## src/rtl/pc_ctrl_defs.sv

```systemverilog
// Shared definitions for the PC button front end: button indices, command
// op codes, sequencer FSM states and the request priority helpers.
package pc_ctrl_defs;

    localparam int NUM_BTNS = 5;

    // Button positions in the packed button vectors.
    localparam logic [2:0] BTN_S = 3'd0;
    localparam logic [2:0] BTN_U = 3'd1;
    localparam logic [2:0] BTN_D = 3'd2;
    localparam logic [2:0] BTN_R = 3'd3;
    localparam logic [2:0] BTN_L = 3'd4;

    // Buttons that request a command (btns is only the master enable).
    localparam logic [NUM_BTNS-1:0] REQ_MASK = 5'b11110;

    // Command op codes presented to the PC datapath.
    localparam logic [2:0] OP_NOP     = 3'b000;
    localparam logic [2:0] OP_INC     = 3'b001;
    localparam logic [2:0] OP_DEC     = 3'b010;
    localparam logic [2:0] OP_LOAD    = 3'b011;
    localparam logic [2:0] OP_ADD_REL = 3'b100;

    typedef enum logic [1:0] {
        S_IDLE    = 2'd0,
        S_ISSUE   = 2'd1,
        S_RELEASE = 2'd2
    } state_t;

    // Highest-priority pending request: R > L > U > D. BTN_S means none.
    function automatic logic [2:0] pick_button(input logic [NUM_BTNS-1:0] pending);
        if ((pending & REQ_MASK) == '0) return BTN_S;
        else if (pending[BTN_R])        return BTN_R;
        else if (pending[BTN_L])        return BTN_L;
        else if (pending[BTN_U])        return BTN_U;
        else                            return BTN_D;
    endfunction

    function automatic logic [2:0] op_for_button(input logic [2:0] btn);
        case (btn)
            BTN_R:   return OP_LOAD;
            BTN_L:   return OP_ADD_REL;
            BTN_U:   return OP_INC;
            BTN_D:   return OP_DEC;
            default: return OP_NOP;
        endcase
    endfunction

    // Only LOAD and ADD_REL carry new_count as operand.
    function automatic logic button_has_operand(input logic [2:0] btn);
        return (btn == BTN_R) || (btn == BTN_L);
    endfunction

endpackage

```

## src/rtl/button_debounce.sv

```systemverilog
// One raw button: two-flop synchronizer, stability counter and a one-cycle
// pulse on each rising edge of the debounced level.
module button_debounce #(
    parameter int DEBOUNCE_CYCLES = 16
) (
    input  logic clock,
    input  logic reset,
    input  logic raw,
    output logic level,
    output logic rise
);

    localparam int CNT_W = (DEBOUNCE_CYCLES > 1) ? $clog2(DEBOUNCE_CYCLES) : 1;
    localparam logic [CNT_W-1:0] CNT_LAST = CNT_W'(DEBOUNCE_CYCLES - 1);

    logic             sync1_reg;
    logic             sync2_reg;
    logic             level_reg;
    logic             rise_reg;
    logic [CNT_W-1:0] count_reg;

    // Bring the asynchronous button into the clock domain.
    always_ff @(posedge clock) begin
        if (reset) begin
            sync1_reg <= 1'b0;
            sync2_reg <= 1'b0;
        end else begin
            sync1_reg <= raw;
            sync2_reg <= sync1_reg;
        end
    end

    // Flip the level only after DEBOUNCE_CYCLES consecutive disagreeing samples.
    always_ff @(posedge clock) begin
        if (reset) begin
            level_reg <= 1'b0;
            rise_reg  <= 1'b0;
            count_reg <= '0;
        end else begin
            rise_reg <= 1'b0;
            if (sync2_reg != level_reg) begin
                if (count_reg == CNT_LAST) begin
                    level_reg <= sync2_reg;
                    rise_reg  <= sync2_reg;
                    count_reg <= '0;
                end else begin
                    count_reg <= count_reg + CNT_W'(1);
                end
            end else begin
                count_reg <= '0;
            end
        end
    end

    assign level = level_reg;
    assign rise  = rise_reg;

endmodule

```

## src/rtl/pc_button_sequencer.sv

```systemverilog
// Front-end controller for the program counter: debounces the five board
// buttons, queues presses as pending requests and hands one command at a
// time to the PC datapath over a valid/ready handshake.
module pc_button_sequencer
    import pc_ctrl_defs::*;
#(
    parameter int DEBOUNCE_CYCLES = 16,
    parameter int PC_WIDTH        = 8
) (
    input  logic                clock,
    input  logic                reset,
    input  logic                btns,
    input  logic                btnu,
    input  logic                btnd,
    input  logic                btnr,
    input  logic                btnl,
    input  logic [PC_WIDTH-1:0] new_count,
    input  logic                pc_ready,
    output logic                cmd_valid,
    output logic [2:0]          cmd_op,
    output logic [PC_WIDTH-1:0] cmd_operand,
    output logic [7:0]          cmd_count,
    output logic                busy
);

    localparam logic [NUM_BTNS-1:0] ONE_HOT_0 = NUM_BTNS'(1);

    logic [NUM_BTNS-1:0] btn_raw;
    logic [NUM_BTNS-1:0] btn_level;
    logic [NUM_BTNS-1:0] btn_rise;

    logic [NUM_BTNS-1:0] pending_reg;
    logic [NUM_BTNS-1:0] pending_eff;
    logic [NUM_BTNS-1:0] pending_next;
    logic                pending_any;
    logic [2:0]          sel_idx;

    state_t              state_reg;
    logic [2:0]          issued_reg;
    logic                cmd_valid_reg;
    logic [2:0]          cmd_op_reg;
    logic [PC_WIDTH-1:0] cmd_operand_reg;
    logic [7:0]          cmd_count_reg;
    logic                busy_reg;

    assign btn_raw = {btnl, btnr, btnd, btnu, btns};

    genvar gi;
    generate
        for (gi = 0; gi < NUM_BTNS; gi++) begin : g_btn
            button_debounce #(
                .DEBOUNCE_CYCLES(DEBOUNCE_CYCLES)
            ) u_debounce (
                .clock(clock),
                .reset(reset),
                .raw  (btn_raw[gi]),
                .level(btn_level[gi]),
                .rise (btn_rise[gi])
            );
        end
    endgenerate

    // Pending requests are only honoured, and only collected, while the master enable is on.
    always_comb begin
        pending_eff  = btn_level[BTN_S] ? pending_reg : '0;
        pending_next = pending_eff | (btn_rise & REQ_MASK & {NUM_BTNS{btn_level[BTN_S]}});
        pending_any  = (pending_eff & REQ_MASK) != '0;
        sel_idx      = pick_button(pending_eff);
    end

    // Sequencer: select a request, hold it on the handshake, then wait for its button to be let go.
    always_ff @(posedge clock) begin
        if (reset) begin
            state_reg       <= S_IDLE;
            pending_reg     <= '0;
            issued_reg      <= BTN_S;
            cmd_valid_reg   <= 1'b0;
            cmd_op_reg      <= OP_NOP;
            cmd_operand_reg <= '0;
            cmd_count_reg   <= 8'd0;
            busy_reg        <= 1'b0;
        end else begin
            pending_reg <= pending_next;
            case (state_reg)
                S_IDLE: begin
                    if (pending_any) begin
                        pending_reg     <= pending_next & ~(ONE_HOT_0 << sel_idx);
                        issued_reg      <= sel_idx;
                        cmd_op_reg      <= op_for_button(sel_idx);
                        cmd_operand_reg <= button_has_operand(sel_idx) ? new_count : '0;
                        cmd_valid_reg   <= 1'b1;
                        busy_reg        <= 1'b1;
                        state_reg       <= S_ISSUE;
                    end
                end
                S_ISSUE: begin
                    if (pc_ready) begin
                        cmd_valid_reg <= 1'b0;
                        cmd_count_reg <= cmd_count_reg + 8'd1;
                        state_reg     <= S_RELEASE;
                    end
                end
                S_RELEASE: begin
                    // A held button must not retrigger; other pending requests wait here.
                    if (!btn_level[issued_reg]) begin
                        busy_reg  <= 1'b0;
                        state_reg <= S_IDLE;
                    end
                end
                default: begin
                    cmd_valid_reg <= 1'b0;
                    busy_reg      <= 1'b0;
                    state_reg     <= S_IDLE;
                end
            endcase
        end
    end

    assign cmd_valid   = cmd_valid_reg;
    assign cmd_op      = cmd_op_reg;
    assign cmd_operand = cmd_operand_reg;
    assign cmd_count   = cmd_count_reg;
    assign busy        = busy_reg;

endmodule
```

## config.mk

```make
export PLATFORM = asap7
export DESIGN_NAME = pc_button_sequencer
export DESIGN_NICKNAME = d
export VERILOG_FILES = /design/src/rtl/pc_ctrl_defs.sv /design/src/rtl/button_debounce.sv /design/src/rtl/pc_button_sequencer.sv
export SDC_FILE = /design/constraint.sdc
export NUM_CORES = 1
export LEC_CHECK = 0
export BUFFER_PORTS_ARGS = -buffer_cell BUFx2_ASAP7_75t_R
export CAP_MARGIN = 20
export CELL_PAD_IN_SITES_DETAIL_PLACEMENT = 1
export CELL_PAD_IN_SITES_GLOBAL_PLACEMENT = 2
export CORE_UTILIZATION = 38
export CORNER = TC
export CTS_CLUSTER_SIZE = 30
export DETAILED_ROUTE_END_ITERATION = 12
export HOLD_SLACK_MARGIN = 5.0
export PLACE_DENSITY_LB_ADDON = 0.1
export SETUP_SLACK_MARGIN = 50.0
export SLEW_MARGIN = 40
export SYNTH_ARGS = -nofsm -noshare
export SYNTH_HDL_FRONTEND = slang
export SYNTH_SLANG_ARGS = --single-unit
```

## constraint.sdc

```tcl
# times in ps, capacitances in fF
create_clock -name clock -period 240 [get_ports clock]
set_input_delay 12 -clock clock [delete_from_list [all_inputs] [get_ports clock]]
set_output_delay 12 -clock clock [all_outputs]
set_load 1 [all_outputs]
```

; ---- Word-level counts from Yosys, hierarchy flattened
; Index checks and enable logic that the tools add are counted.
[totals]
ff_bits = 70
latch_bits = 0
ram_bits = 0
rom_bits = 0
inputBits = 16
out_inout_bits = 21
wordCells = 117
mem_count = 0
[classes]
add_sub_neg = 6
multipliers = 0
n_div = 0
magnitude_cmp = 1
eq_ne = 19
shifts = 1
n_mux = 20
bitwise = 15
n_reduce_logical = 23
[op_table]
columns = op, n
row1 = 3-bit OR reduction, 9
row2 = "4-bit by 1-bit adder with 4-bit output, second input constant", 5
row3 = "4-bit equality test, second input constant", 5
row4 = 5-bit 2-to-1 mux, 3
row5 = 2-bit AND reduction, 7
row6 = 3-bit case mux with 4 select lines, 1
row7 = 1-bit inverter, 11
row8 = 5-bit AND, 2
row9 = 3-bit 2-to-1 mux, 3
row10 = 3-bit AND reduction, 3
row11 = "8-bit by 1-bit adder with 8-bit output, second input constant", 1
row12 = 2-bit 2-to-1 mux, 4
row13 = 8-bit 2-to-1 mux, 1
row14 = "3-bit by 2-bit equality test with 1-bit output, second input constant", 2
row15 = "2-bit inequality test, second input constant", 3
row16 = 1-bit case mux with 3 select lines, 2
row17 = 2-bit case mux with 3 select lines, 1
row18 = 5-bit zero test, 1
row19 = 1-bit inequality test, 5
row20 = 5-bit inverter, 1
row21 = 5-bit bitwise OR, 1
row22 = 5-bit nonzero test, 1
row23 = "1-bit by 3-bit left shift with 5-bit output, first input constant", 1
row24 = "3-bit by 4-bit less-than comparator with 1-bit output, second input constant", 1
row25 = other kinds (8), 11

; ---- Longest topological paths before layout
; Gate-level depths: netlist of the first run.
[depth]
word_depth = 10
depth_mapped = 5
mapped_depth_nobuf = 4

; ---- Modules after synthesis
; A second synthesis of the first run with hierarchy kept.
[hier_totals]
hier_cells = 291
area_unflattened_um2 = 39.905
[by_module_without_submodules]
columns = module, n_inst, cells_each, area_per_inst_um2, seq_area_each_um2
row1 = button_debounce, 5, 29, 4.199, 2.333
row2 = pc_button_sequencer, 1, 146, 18.910, 7.873

; ---- Worst setup path after synthesis of the first run
; Ideal clock, no wire load.
[synth_timing]
kind = register to register
startpoint = register pending_reg[3]
endpoint = register cmd_operand_reg[0] (netlist: cmd_operand[0])
setup_ps = 17.3
arrival_ps = 201.4
t_required_ps = 222.7
setup_slack_ps = 21.3
path_stages_with_launch = 6
path_buffers = 1
period_less_slack_ps = 218.7
path_cell_list = DFFHQNx1 AND4x2 OR3x1 BUFx3 AO22x1 AND2x2
[synth_between]
elab_chain_cells = 6
word_cells_on_any_way = 10
classes_between = eq/ne: 2 / mux: 4 / reduce/logical: 4
[synth_lines]
columns = element, line_no
row1 = start: declaration, pc_button_sequencer.sv:32  ; logic [NUM_BTNS-1:0] pending_reg;
row2 = start signal: assignment, pc_button_sequencer.sv:83  ; pending_reg <= pending_next;
row3 = start signal: assignment, pc_button_sequencer.sv:87  ; pending_reg <= pending_next & ~(ONE_HOT_0 << sel_idx);
row4 = 5-bit 2-to-1 mux (*), pc_button_sequencer.sv:65  ; pending_eff = btn_level[BTN_S] ? pending_reg : '0;
row5 = 5-bit zero test / 3-bit 2-to-1 mux (equally long branches), "pc_ctrl_defs.sv:32, pc_ctrl_defs.sv:33"
row6 = 3-bit 2-to-1 mux, pc_ctrl_defs.sv:32  ; if ((pending & REQ_MASK) == '0) return BTN_S;
row7 = 3-bit by 2-bit equality test with 1-bit output / 3-bit equality test (equally long branches), pc_ctrl_defs.sv:51  ; return (btn == BTN_R) || (btn == BTN_L);
row8 = 1-bit logical OR, pc_ctrl_defs.sv:51
row9 = 8-bit 2-to-1 mux, pc_button_sequencer.sv:90  ; cmd_operand_reg <= button_has_operand(sel_idx) ? new_count : '0;
row10 = end signal: assignment, pc_button_sequencer.sv:90
row11 = end: declaration, pc_button_sequencer.sv:42  ; logic [PC_WIDTH-1:0] cmd_operand_reg;
; Every way passes the cells marked *; elsewhere a longest branch is shown, timed or not.
; A chain may end at the register's enable or synchronous reset.

; ---- Worst setup path after layout of the first run
[layout_timing]
startpoint = register state_reg[1]
endpoint = register busy_reg (netlist: busy)
[layout_between]
elab_chain_cells = 3
word_cells_on_any_way = 8
classes_between = eq/ne: 4 / mux: 1 / bitwise: 1 / reduce/logical: 2
[layout_lines]
columns = element, line_no
row1 = start: declaration, pc_button_sequencer.sv:38  ; state_t state_reg;
row2 = start signal: assignment, pc_button_sequencer.sv:74  ; state_reg <= S_IDLE;
row3 = start signal: assignment, pc_button_sequencer.sv:93  ; state_reg <= S_ISSUE;
row4 = start signal: assignment, pc_button_sequencer.sv:100  ; state_reg <= S_RELEASE;
row5 = "2-bit equality test, or another cell as far along", pc_button_sequencer.sv:84  ; case (state_reg)
row6 = 2-bit inequality test (no source line) / 1-bit inverter (equally long branches), n/a
row7 = 3-bit AND reduction (no source line), n/a
row8 = end signal: assignment, pc_button_sequencer.sv:81  ; busy_reg <= 1'b0;
row9 = end signal: assignment, pc_button_sequencer.sv:92  ; busy_reg <= 1'b1;
row10 = end signal: assignment, pc_button_sequencer.sv:106  ; busy_reg <= 1'b0;
row11 = end: declaration, pc_button_sequencer.sv:44  ; logic busy_reg;
; Parallel ways exist; a longest one is shown, timed or not.

==> impl_metrics.ini, run 1 <==
[yosys]
synthFlopType = DFFHQNx1
synth_largest_area_cell = DFFHQNx1
synthAdderAreaFrac = 0
synth_top_area_frac = 0.4957
synthTopCellsByArea = DFFHQNx1, AND3x1, AND2x2
syn_nets = 296
synth_xor_xnor_area_share = 0.04544
synth-async-reset-ratio = 0
synthCells = 280
synth_comb_area_leader = simple AND/OR/NAND/NOR gates
synthesis.area_sq_um = 38.83
synth_seq_cells = 66
ys_seq_area_frac = 0.4957
synthSimpleGateAreaFrac = 0.2655
synth_compound_area_frac = 0.1303
syn_avg_cell_area_sq_um = 0.1387
yosys_warnings = 1
ys_types = 29

[cells_and_area]
instances_no_fill = 493
fin_nets = 430
diodes = 0
area_growth_pct = 37.44
drive_gt1_frac = 0.5203
fin_util = 0.5318
final_cell_area_sq_um = 53.36
largest_reg_flops = 20

[setup_path]
critPathTopFamily = flip-flops
path_cells = BUFx3, INVx2, AND4x1, AO32x1, OA31x2
crit_type = reg2reg
r2r_cells = 5
arrival_ps = 274
worst-path-max-fanout = 4
path_depth = 5
critPathSlowestCell = DFFHQNx2
critPathLaunchType = register
critPathCaptureType = register
crit_buf_inv = 2
crit_required_ps = 296
max_stage_delay_ps = 80

[sta]
setup_slack_ps = 22.60
tns_ps = 0
setup_viol = 0
layout_min_cycle_time_ps = 217.4
slew_violations = 0
rsz0062_at_grt = true
fmax_mhz = 4600
fin_worst_skew_ps = 7.330
period_share = 0.9058
slew_headroom = 0.7769
hold_ws_ps = 13.19
hold_violations = 0
tightest_slew_ps = 71.39

[global_route]
grt_max_degree = 46
grt_remaining_overflow = 0
grt_usage = 0.06342
grt_pass1_wl_um = 1197
grt_pass1_vias = 2836

[floorplan]
initial_core_util = 0.3870
core_sq_um = 100.3
dieHeight_um = 12.11
io-pin-count = 37
dieArea_sq_um = 146.6
rows = 37
die-width_um = 12.11

[run]
maxCapViolCount = 0

[hold_path]
hold_class = in2reg
whs_path_depth = 5

[route]
drt_iter0_drc = 39
ant_nets = 0
avgRoutedWirePerCell_um = 1.507
m2Wirelength_um = 311
viasPerCell = 5.665
vias = 2793
finalWirelength_um = 743
wl_m3_um = 371
first_pass_iters = 4
m4_length_um = 32
drc = 0

[clocking]
cts_sinks = 66
insertion_delay_ps = 65
cts_made_buffers = 9
cts-htree-levels = 3
path_clk_slew_ps = 34
cts_max_path_buffers = 2
clock-root-buffer = BUFx2
cts_tree = done

[placed_design]
portBuffers = 36
place_area_sq_um = 44.31
place_ws_ps = 20.22
dpl.hpwl_um = 466.6
gp_congestion = 0.5011
place_inst = 394

[power_and_ir_drop]
powerDensity_nw_per_um2 = 11030
leakagePower_nw = 56.84
p_total_mw = 0.5883
vdd_drop_max_uv = 3726

[outcome]
status = completed
tightest hold or removal path, stage by stage:
cell	delay, ps
BUFx2	15
BUFx2	17
BUFx2	17
AND2x2	17
BUFx2	17
metal layers:
| metal | track usage | vias up | part of all wire |
|---|---|---|---|
| M7 | 0 | - | 0 |
| M3 | 0.1267 | 84 | 0.50 |
| M1 | - | 1193 | - |
| M6 | 0 | 0 | 0 |
| M4 | 0.01756 | 35 | 0.043 |
| M5 | 0.03018 | 0 | 0.038 |
| M2 | 0.1360 | 1481 | 0.42 |
cells in the mapped netlist, types with 2 or more instances:
| master | count |
|---|---|
| NOR2x1 | 9 |
| OR4x1 | 8 |
| NOR3x1 | 2 |
| AOI21x1 | 2 |
| OA211x2 | 8 |
| AO22x1 | 8 |
| OR3x1 | 13 |
| XOR2x2 | 10 |
| AND4x1 | 2 |
| BUFx2 | 6 |
| AND2x2 | 21 |
| OA21x2 | 7 |
| NAND2x1 | 20 |
| OAI21x1 | 8 |
| BUFx3 | 2 |
| OR2x2 | 6 |
| AOI211x1 | 2 |
| OA31x2 | 2 |
| AND3x1 | 28 |
| DFFHQNx1 | 66 |
| INVx1 | 42 |
cells by family after synthesis:
kind of cell	count (synthesis)
flip-flops	66
buffers and inverters	50
AND/OR/NAND/NOR	113
XOR/XNOR	11
AO/OA/AOI/OAI	40
report_power, final:
group	internal [mW]	total, mW	switching [mW]	leakage, nW
clock network	0.119	0.230	0.111	2.05
registers	0.325	0.327	0.00183	14.6
logic	0.0185	0.0314	0.0128	40.2
total	0.463	0.588	0.126	56.8
what timing repair did:
action | CTS | global route
resized for setup | 11 | 9
hold buffers | 35 | 2
endpoints found under the setup margin | 40 | 42
pin swaps | 13 | 16
setup buffers | 27 | 19
hold endpoints to repair | 30 | 2
final cells by class:
class                           count  area (sq um)
Sequential cell                    66         19.27
Clock buffer                       16         1.691
Timing Repair Buffer              131         10.85
Fill cell                         712         46.98
Inverter                           42         1.939
Multi-Input combinational cell    164         17.45
Tap cell                           74         2.158
worst paths after layout:
path | slack (ps) | end | start
setup / recovery | 23 | busy$_SDFFE_PP0P_ | state_reg[1]$_SDFFE_PP0P_
hold / removal | 13 | g_btn[2].u_debounce.sync1_reg$_SDFF_PP0_ | btnd
setup reg to reg | 23 | busy$_SDFFE_PP0P_ | state_reg[1]$_SDFFE_PP0P_
hold reg to reg | 43 | g_btn[0].u_debounce.sync2_reg$_SDFF_PP0_ | g_btn[0].u_debounce.sync1_reg$_SDFF_PP0_
cells in the final DEF, fill, tap and decap left out, types with 2 or more instances in the layout:
cell and instances:
OR2x2 6, XOR2x2 10, OA31x2 2, AOI21x1 2
BUFx6f 7, OAI21x1 8, BUFx10 4, AO22x1 8
AND4x1 2, DFFHQNx1 64, NAND2x1 18, OR4x1 8
OR3x1 12, NOR2x1 8, AND2x2 21, OA21x2 7
AOI211x1 2, OA211x2 8, DFFHQNx2 2, BUFx2 82
BUFx3 54, NAND2x2 2, INVx1 36, AND3x1 28
INVx2 5
Power figures use the tool's default switching activity.
==> inputs of run 2 (changes only) <==
--- a/config.mk
+++ b/config.mk
@@ -5,14 +5,14 @@
 export SDC_FILE = /design/constraint.sdc
 export NUM_CORES = 1
 export LEC_CHECK = 0
-export BUFFER_PORTS_ARGS = -buffer_cell BUFx2_ASAP7_75t_R
 export CAP_MARGIN = 20
 export CELL_PAD_IN_SITES_DETAIL_PLACEMENT = 1
 export CELL_PAD_IN_SITES_GLOBAL_PLACEMENT = 2
-export CORE_UTILIZATION = 38
+export CORE_UTILIZATION = 41
 export CORNER = TC
 export CTS_CLUSTER_SIZE = 30
 export DETAILED_ROUTE_END_ITERATION = 12
+export DONT_BUFFER_PORTS = 1
 export HOLD_SLACK_MARGIN = 5.0
 export PLACE_DENSITY_LB_ADDON = 0.1
 export SETUP_SLACK_MARGIN = 50.0
==> impl_metrics.ini, run 2 (synthesized netlist as in run 1, its figures left out) <==
[outcome]
status = finished with violations
failed_checks = hold timing

[power_and_ir_drop]
powerDensity_nw_per_um2 = 11640
p_seq_frac = 0.540
p_int_mw = 0.4540
vdd_drop_max_uv = 3520
p_total_mw = 0.6051
clock_power_share = 0.405
power.share.combinational = 0.056
p_sw_mw = 0.1511
leakagePower_nw = 54.52
switching_share = 0.2497

[sta]
hold_ws_ps = -51.00
fmax_mhz = 4548
tightest_slew_ps = 62.24
tns_ps = 0
setup_slack_ps = 20.12
rsz0062_at_grt = true
layout_min_cycle_time_ps = 219.9
hold_violations = 8
setup_viol = 0
slew_headroom = 0.8055
period_share = 0.9162
fin_worst_skew_ps = 7.136
slew_violations = 0

[global_route]
grt_max_degree = 30
grt_usage = 0.06978
grt_remaining_overflow = 0
grt_pass1_wl_um = 1238
grt_pass1_vias = 2728

[clocking]
insertion_delay_ps = 66
cts_made_buffers = 9
cts_max_path_buffers = 2
cts-htree-levels = 3
clock-root-buffer = BUFx2
path_clk_slew_ps = 38
cts_tree = done
cts_sinks = 66

[cells_and_area]
n_fill_cell = 666
multiInputGateArea_sq_um = 17.48
ff_latch_area_sq_um = 19.27
diodes = 0
area_growth_pct = 33.95
mostFrequentLayoutCell = BUFx2
largest_reg_flops = 20
final_cell_mix = BUFx2, DFFHQNx1, BUFx3, INVx1, AND3x1
final_cell_area_sq_um = 52.01
fin_nets = 411
instances_no_fill = 470
drive_gt1_frac = 0.4900
fin_util = 0.5694

[placed_design]
place_area_sq_um = 41.33
place_inst = 352
dpl.hpwl_um = 450.2
gp_congestion = 0.5540
place_ws_ps = 11.86
portBuffers = 0

[setup_path]
critPathTopFamily = flip-flops
max_stage_delay_ps = 77
critPathCaptureType = register
path_cells = BUFx6f, INVx1, AND4x1, AO32x1, OA31x2
crit_type = reg2reg
critPathSlowestCell = DFFHQNx2
path_depth = 5
worst-path-max-fanout = 3
arrival_ps = 277
critPathLaunchType = register
crit_buf_inv = 2
crit_required_ps = 297
r2r_cells = 5

[route]
drt_iter0_drc = 51
first_pass_iters = 2
viasPerCell = 5.864
ant_nets = 0
vias = 2756
drc = 0
finalWirelength_um = 760
avgRoutedWirePerCell_um = 1.617

[floorplan]
io-pin-count = 37
dieArea_sq_um = 137.6
die-width_um = 11.73
rows = 35
dieHeight_um = 11.73
initial_core_util = 0.4251
core_sq_um = 91.34

[hold_path]
whs_path_depth = 2
hold_class = in2reg

[run]
maxCapViolCount = 0
run 2: changes by cell type in the layout (fill, tap and decap cells not counted), sizes merged:
cell,before,now
BUF,147,123
INV,42,47
run 2: metal layers:
layer	vias to the layer above	track usage	wire length (um)
M5	0	0.02556	27
M1	1156	-	-
M3	83	0.1377	366
M6	0	0	0
M4	36	0.02116	40
M2	1481	0.1564	325
M7	-	0	0
run 2: area by class of cell:
cell class              instances  share of cell area
inverters                      42             0.03532
multi-input cells             164              0.3361
clock inverters                 5            0.009812
flip-flops and latches         66              0.3706
clock buffers                  11             0.02495
repair buffers                112              0.1839
well taps                      70             0.03925
run 2: worst paths after layout:
kind / startpoint / to / slack, ps
setup / recovery: state_reg[1]$_SDFFE_PP0P_ / state_reg[1]$_SDFFE_PP0P_ / 20
setup reg to reg: state_reg[1]$_SDFFE_PP0P_ / state_reg[1]$_SDFFE_PP0P_ / 20
hold reg to reg: g_btn[2].u_debounce.rise$_SDFF_PP0_ / pending_reg[2]$_SDFF_PP0_ / 50
hold / removal: pc_ready / state_reg[0]$_SDFFE_PP0P_ / -51
run 2: timing repair:
action / 4_1_cts / 5_1_grt
endpoints found under the setup margin: 36 / 39
resized for setup: 5 / 11
gates cloned: 1 / 0
endpoints found under the hold margin: 50 / 10
pin swaps: 13 / 13
hold buffers: 55 / 1
setup buffers: 24 / 21
run 2: worst register-to-register path, stage by stage, from the launching register on:
cell      delay, ps
DFFHQNx2         77
BUFx6f           27
INVx1            13
AND4x1           30
AO32x1           32
OA31x2           34
run 2: power groups by stage:
stage / sequential (mW) / combinational, mW / clock (mW)
after floorplan: 0.342 / 0.0121 / 0
after global placement: 0.342 / 0.0123 / 0
after detailed placement: 0.342 / 0.0124 / 0
after CTS: 0.327 / 0.0318 / 0.247
after global routing: 0.327 / 0.0354 / 0.257
final: 0.327 / 0.0336 / 0.245
==> inputs of run 3 (changes only) <==
--- a/config.mk
+++ b/config.mk
@@ -8,8 +8,9 @@
 export CAP_MARGIN = 20
 export CELL_PAD_IN_SITES_DETAIL_PLACEMENT = 1
 export CELL_PAD_IN_SITES_GLOBAL_PLACEMENT = 2
-export CORE_UTILIZATION = 41
+export CORE_UTILIZATION = 43
 export CORNER = TC
+export CTS_BUF_LIST = BUFx4_ASAP7_75t_R BUFx8_ASAP7_75t_R
 export CTS_CLUSTER_SIZE = 30
 export DETAILED_ROUTE_END_ITERATION = 12
 export DONT_BUFFER_PORTS = 1
==> constraint.sdc (replaced) <==
# times in ps, capacitances in fF
create_clock -name clock -period 240 [get_ports clock]
set_input_delay 24 -clock clock [delete_from_list [all_inputs] [get_ports clock]]
set_output_delay 24 -clock clock [all_outputs]
set_load 0.5 [all_outputs]
==> impl_metrics.ini, run 3 (synthesized netlist as in run 1, its figures left out) <==
[setup_path]
arrival_ps = 255
critPathTopFamily = flip-flops
crit_buf_inv = 1
crit_type = reg2reg
crit_start = state_reg[1]$_SDFFE_PP0P_
critPathSlowestCell = DFFHQNx2
worst-path-max-fanout = 11
crit_required_ps = 290
max_stage_delay_ps = 78
r2r_start = state_reg[1]$_SDFFE_PP0P_
critPathCaptureType = register
path_cells = NAND2x2, OR3x1, BUFx6f, AO22x1, AND2x2
critPathLaunchType = register

[power_and_ir_drop]
p_sw_mw = 0.1260
switching_share = 0.2140
power.share.combinational = 0.050
clock_power_share = 0.393
vdd_drop_max_uv = 2558
powerDensity_nw_per_um2 = 11800
leakagePower_nw = 50.13
p_seq_frac = 0.557
p_int_mw = 0.4629

[floorplan]
dieArea_sq_um = 132.3
rows = 34
core_sq_um = 86.75
io-pin-count = 37
die-width_um = 11.50
dieHeight_um = 11.50
initial_core_util = 0.4476

[cells_and_area]
final_cell_mix = DFFHQNx1, BUFx2, INVx1, BUFx3, AND3x1
area_growth_pct = 28.54
diodes = 0
drive_gt1_frac = 0.4660
largest_reg_flops = 20
mostFrequentLayoutCell = DFFHQNx1
fin_nets = 393

[clocking]
cts-htree-levels = 3
insertion_delay_ps = 61
clock-root-buffer = BUFx4
cts_max_path_buffers = 2
path_clk_slew_ps = 22
cts_tree = done
cts_made_buffers = 9
cts_sinks = 66

[sta]
period_share = 0.8531
rsz0062_at_grt = true
setup_viol = 0
fin_worst_skew_ps = 3.718
layout_min_cycle_time_ps = 204.7
fmax_mhz = 4884
tightest_slew_ps = 77.69
slew_violations = 0
slew_headroom = 0.7572
hold_violations = 0
hold_ws_ps = 6.480
tns_ps = 0

[global_route]
grt_remaining_overflow = 0
grt_usage = 0.07075
grt_pass1_vias = 2714
grt_pass1_wl_um = 1208
grt_max_degree = 46

[route]
ant_nets = 0
first_pass_iters = 2
drt_iter0_drc = 51
viasPerCell = 5.956
finalWirelength_um = 737
vias = 2680
avgRoutedWirePerCell_um = 1.638
drc = 0

[run]
maxCapViolCount = 0

[placed_design]
dpl.hpwl_um = 451
gp_congestion = 0.5127
portBuffers = 0

[outcome]
status = completed

[hold_path]
hold_class = in2reg
min-delay-start = reset
[run 3: layout make-up]
class                      count  area (sq um)
timing repair buffer          94         7.611
tap                           68         1.983
clock inverter                 2        0.1312
multi-input combinational    164         17.45
inverter                      42         1.866
sequential                    66         19.29
fill                         636         36.84
clock buffer                  14         1.575
[run 3: timing repair]
action	4_1_cts	5_1_grt
setup buffers	24	7
setup endpoints to repair	30	33
pin swaps	13	14
hold buffers	54	0
resized for setup	5	3
hold endpoints to repair	31	0
[run 3: path summary, 6_finish.rpt]
check | end | slack, ps | depth (start not counted)
max | cmd_operand[0]$_SDFFE_PP0P_ | 35 | 5
min | cmd_count[3]$_SDFFE_PP0P_ | 6 | 3
max reg2reg | cmd_operand[0]$_SDFFE_PP0P_ | 35 | 5
min reg2reg | pending_reg[2]$_SDFF_PP0_ | 58 | 1
[run 3: power by group through the flow]
stage               combinational [mW]  clock [mW]  sequential, mW
finish                          0.0292       0.232           0.328
global route                    0.0308       0.245           0.328
CTS                             0.0286       0.233           0.328
detailed placement              0.0119           0           0.342
global placement                0.0120           0           0.342
floorplan                       0.0121           0           0.342
[run 3: worst register-to-register path: stages, from the launching register on]
cell	delay, ps
DFFHQNx2	78
NAND2x2	24
OR3x1	25
BUFx6f	24
AO22x1	25
AND2x2	20
[run 3: stage by stage]
| step | power, mW | utilization | setup slack, ps | instance area, sq um | instances |
|---|---|---|---|---|---|
| after global placement | 0.3542 | 0.4748 | 22.82 | 41.19 | 349 |
| final | 0.5890 | 0.5753 | 35.26 | 49.91 | 450 |
| after global routing | 0.6038 | 0.5753 | 30.51 | 49.91 | 450 |
| after CTS | 0.5904 | 0.5672 | 36.70 | 49.21 | 443 |
| after floorplan | 0.3541 | - | 23.80 | 39.10 | 280 |
| after detailed placement | 0.3542 | 0.4748 | 18.18 | 41.19 | 349 |
[run 3: metal layers]
metal | GRT usage | wire (um)
M7 | 0 | 0
M3 | 0.1413 | 356
M4 | 0.02839 | 51
M5 | 0.02751 | 28
M6 | 0 | 0
M2 | 0.1492 | 301
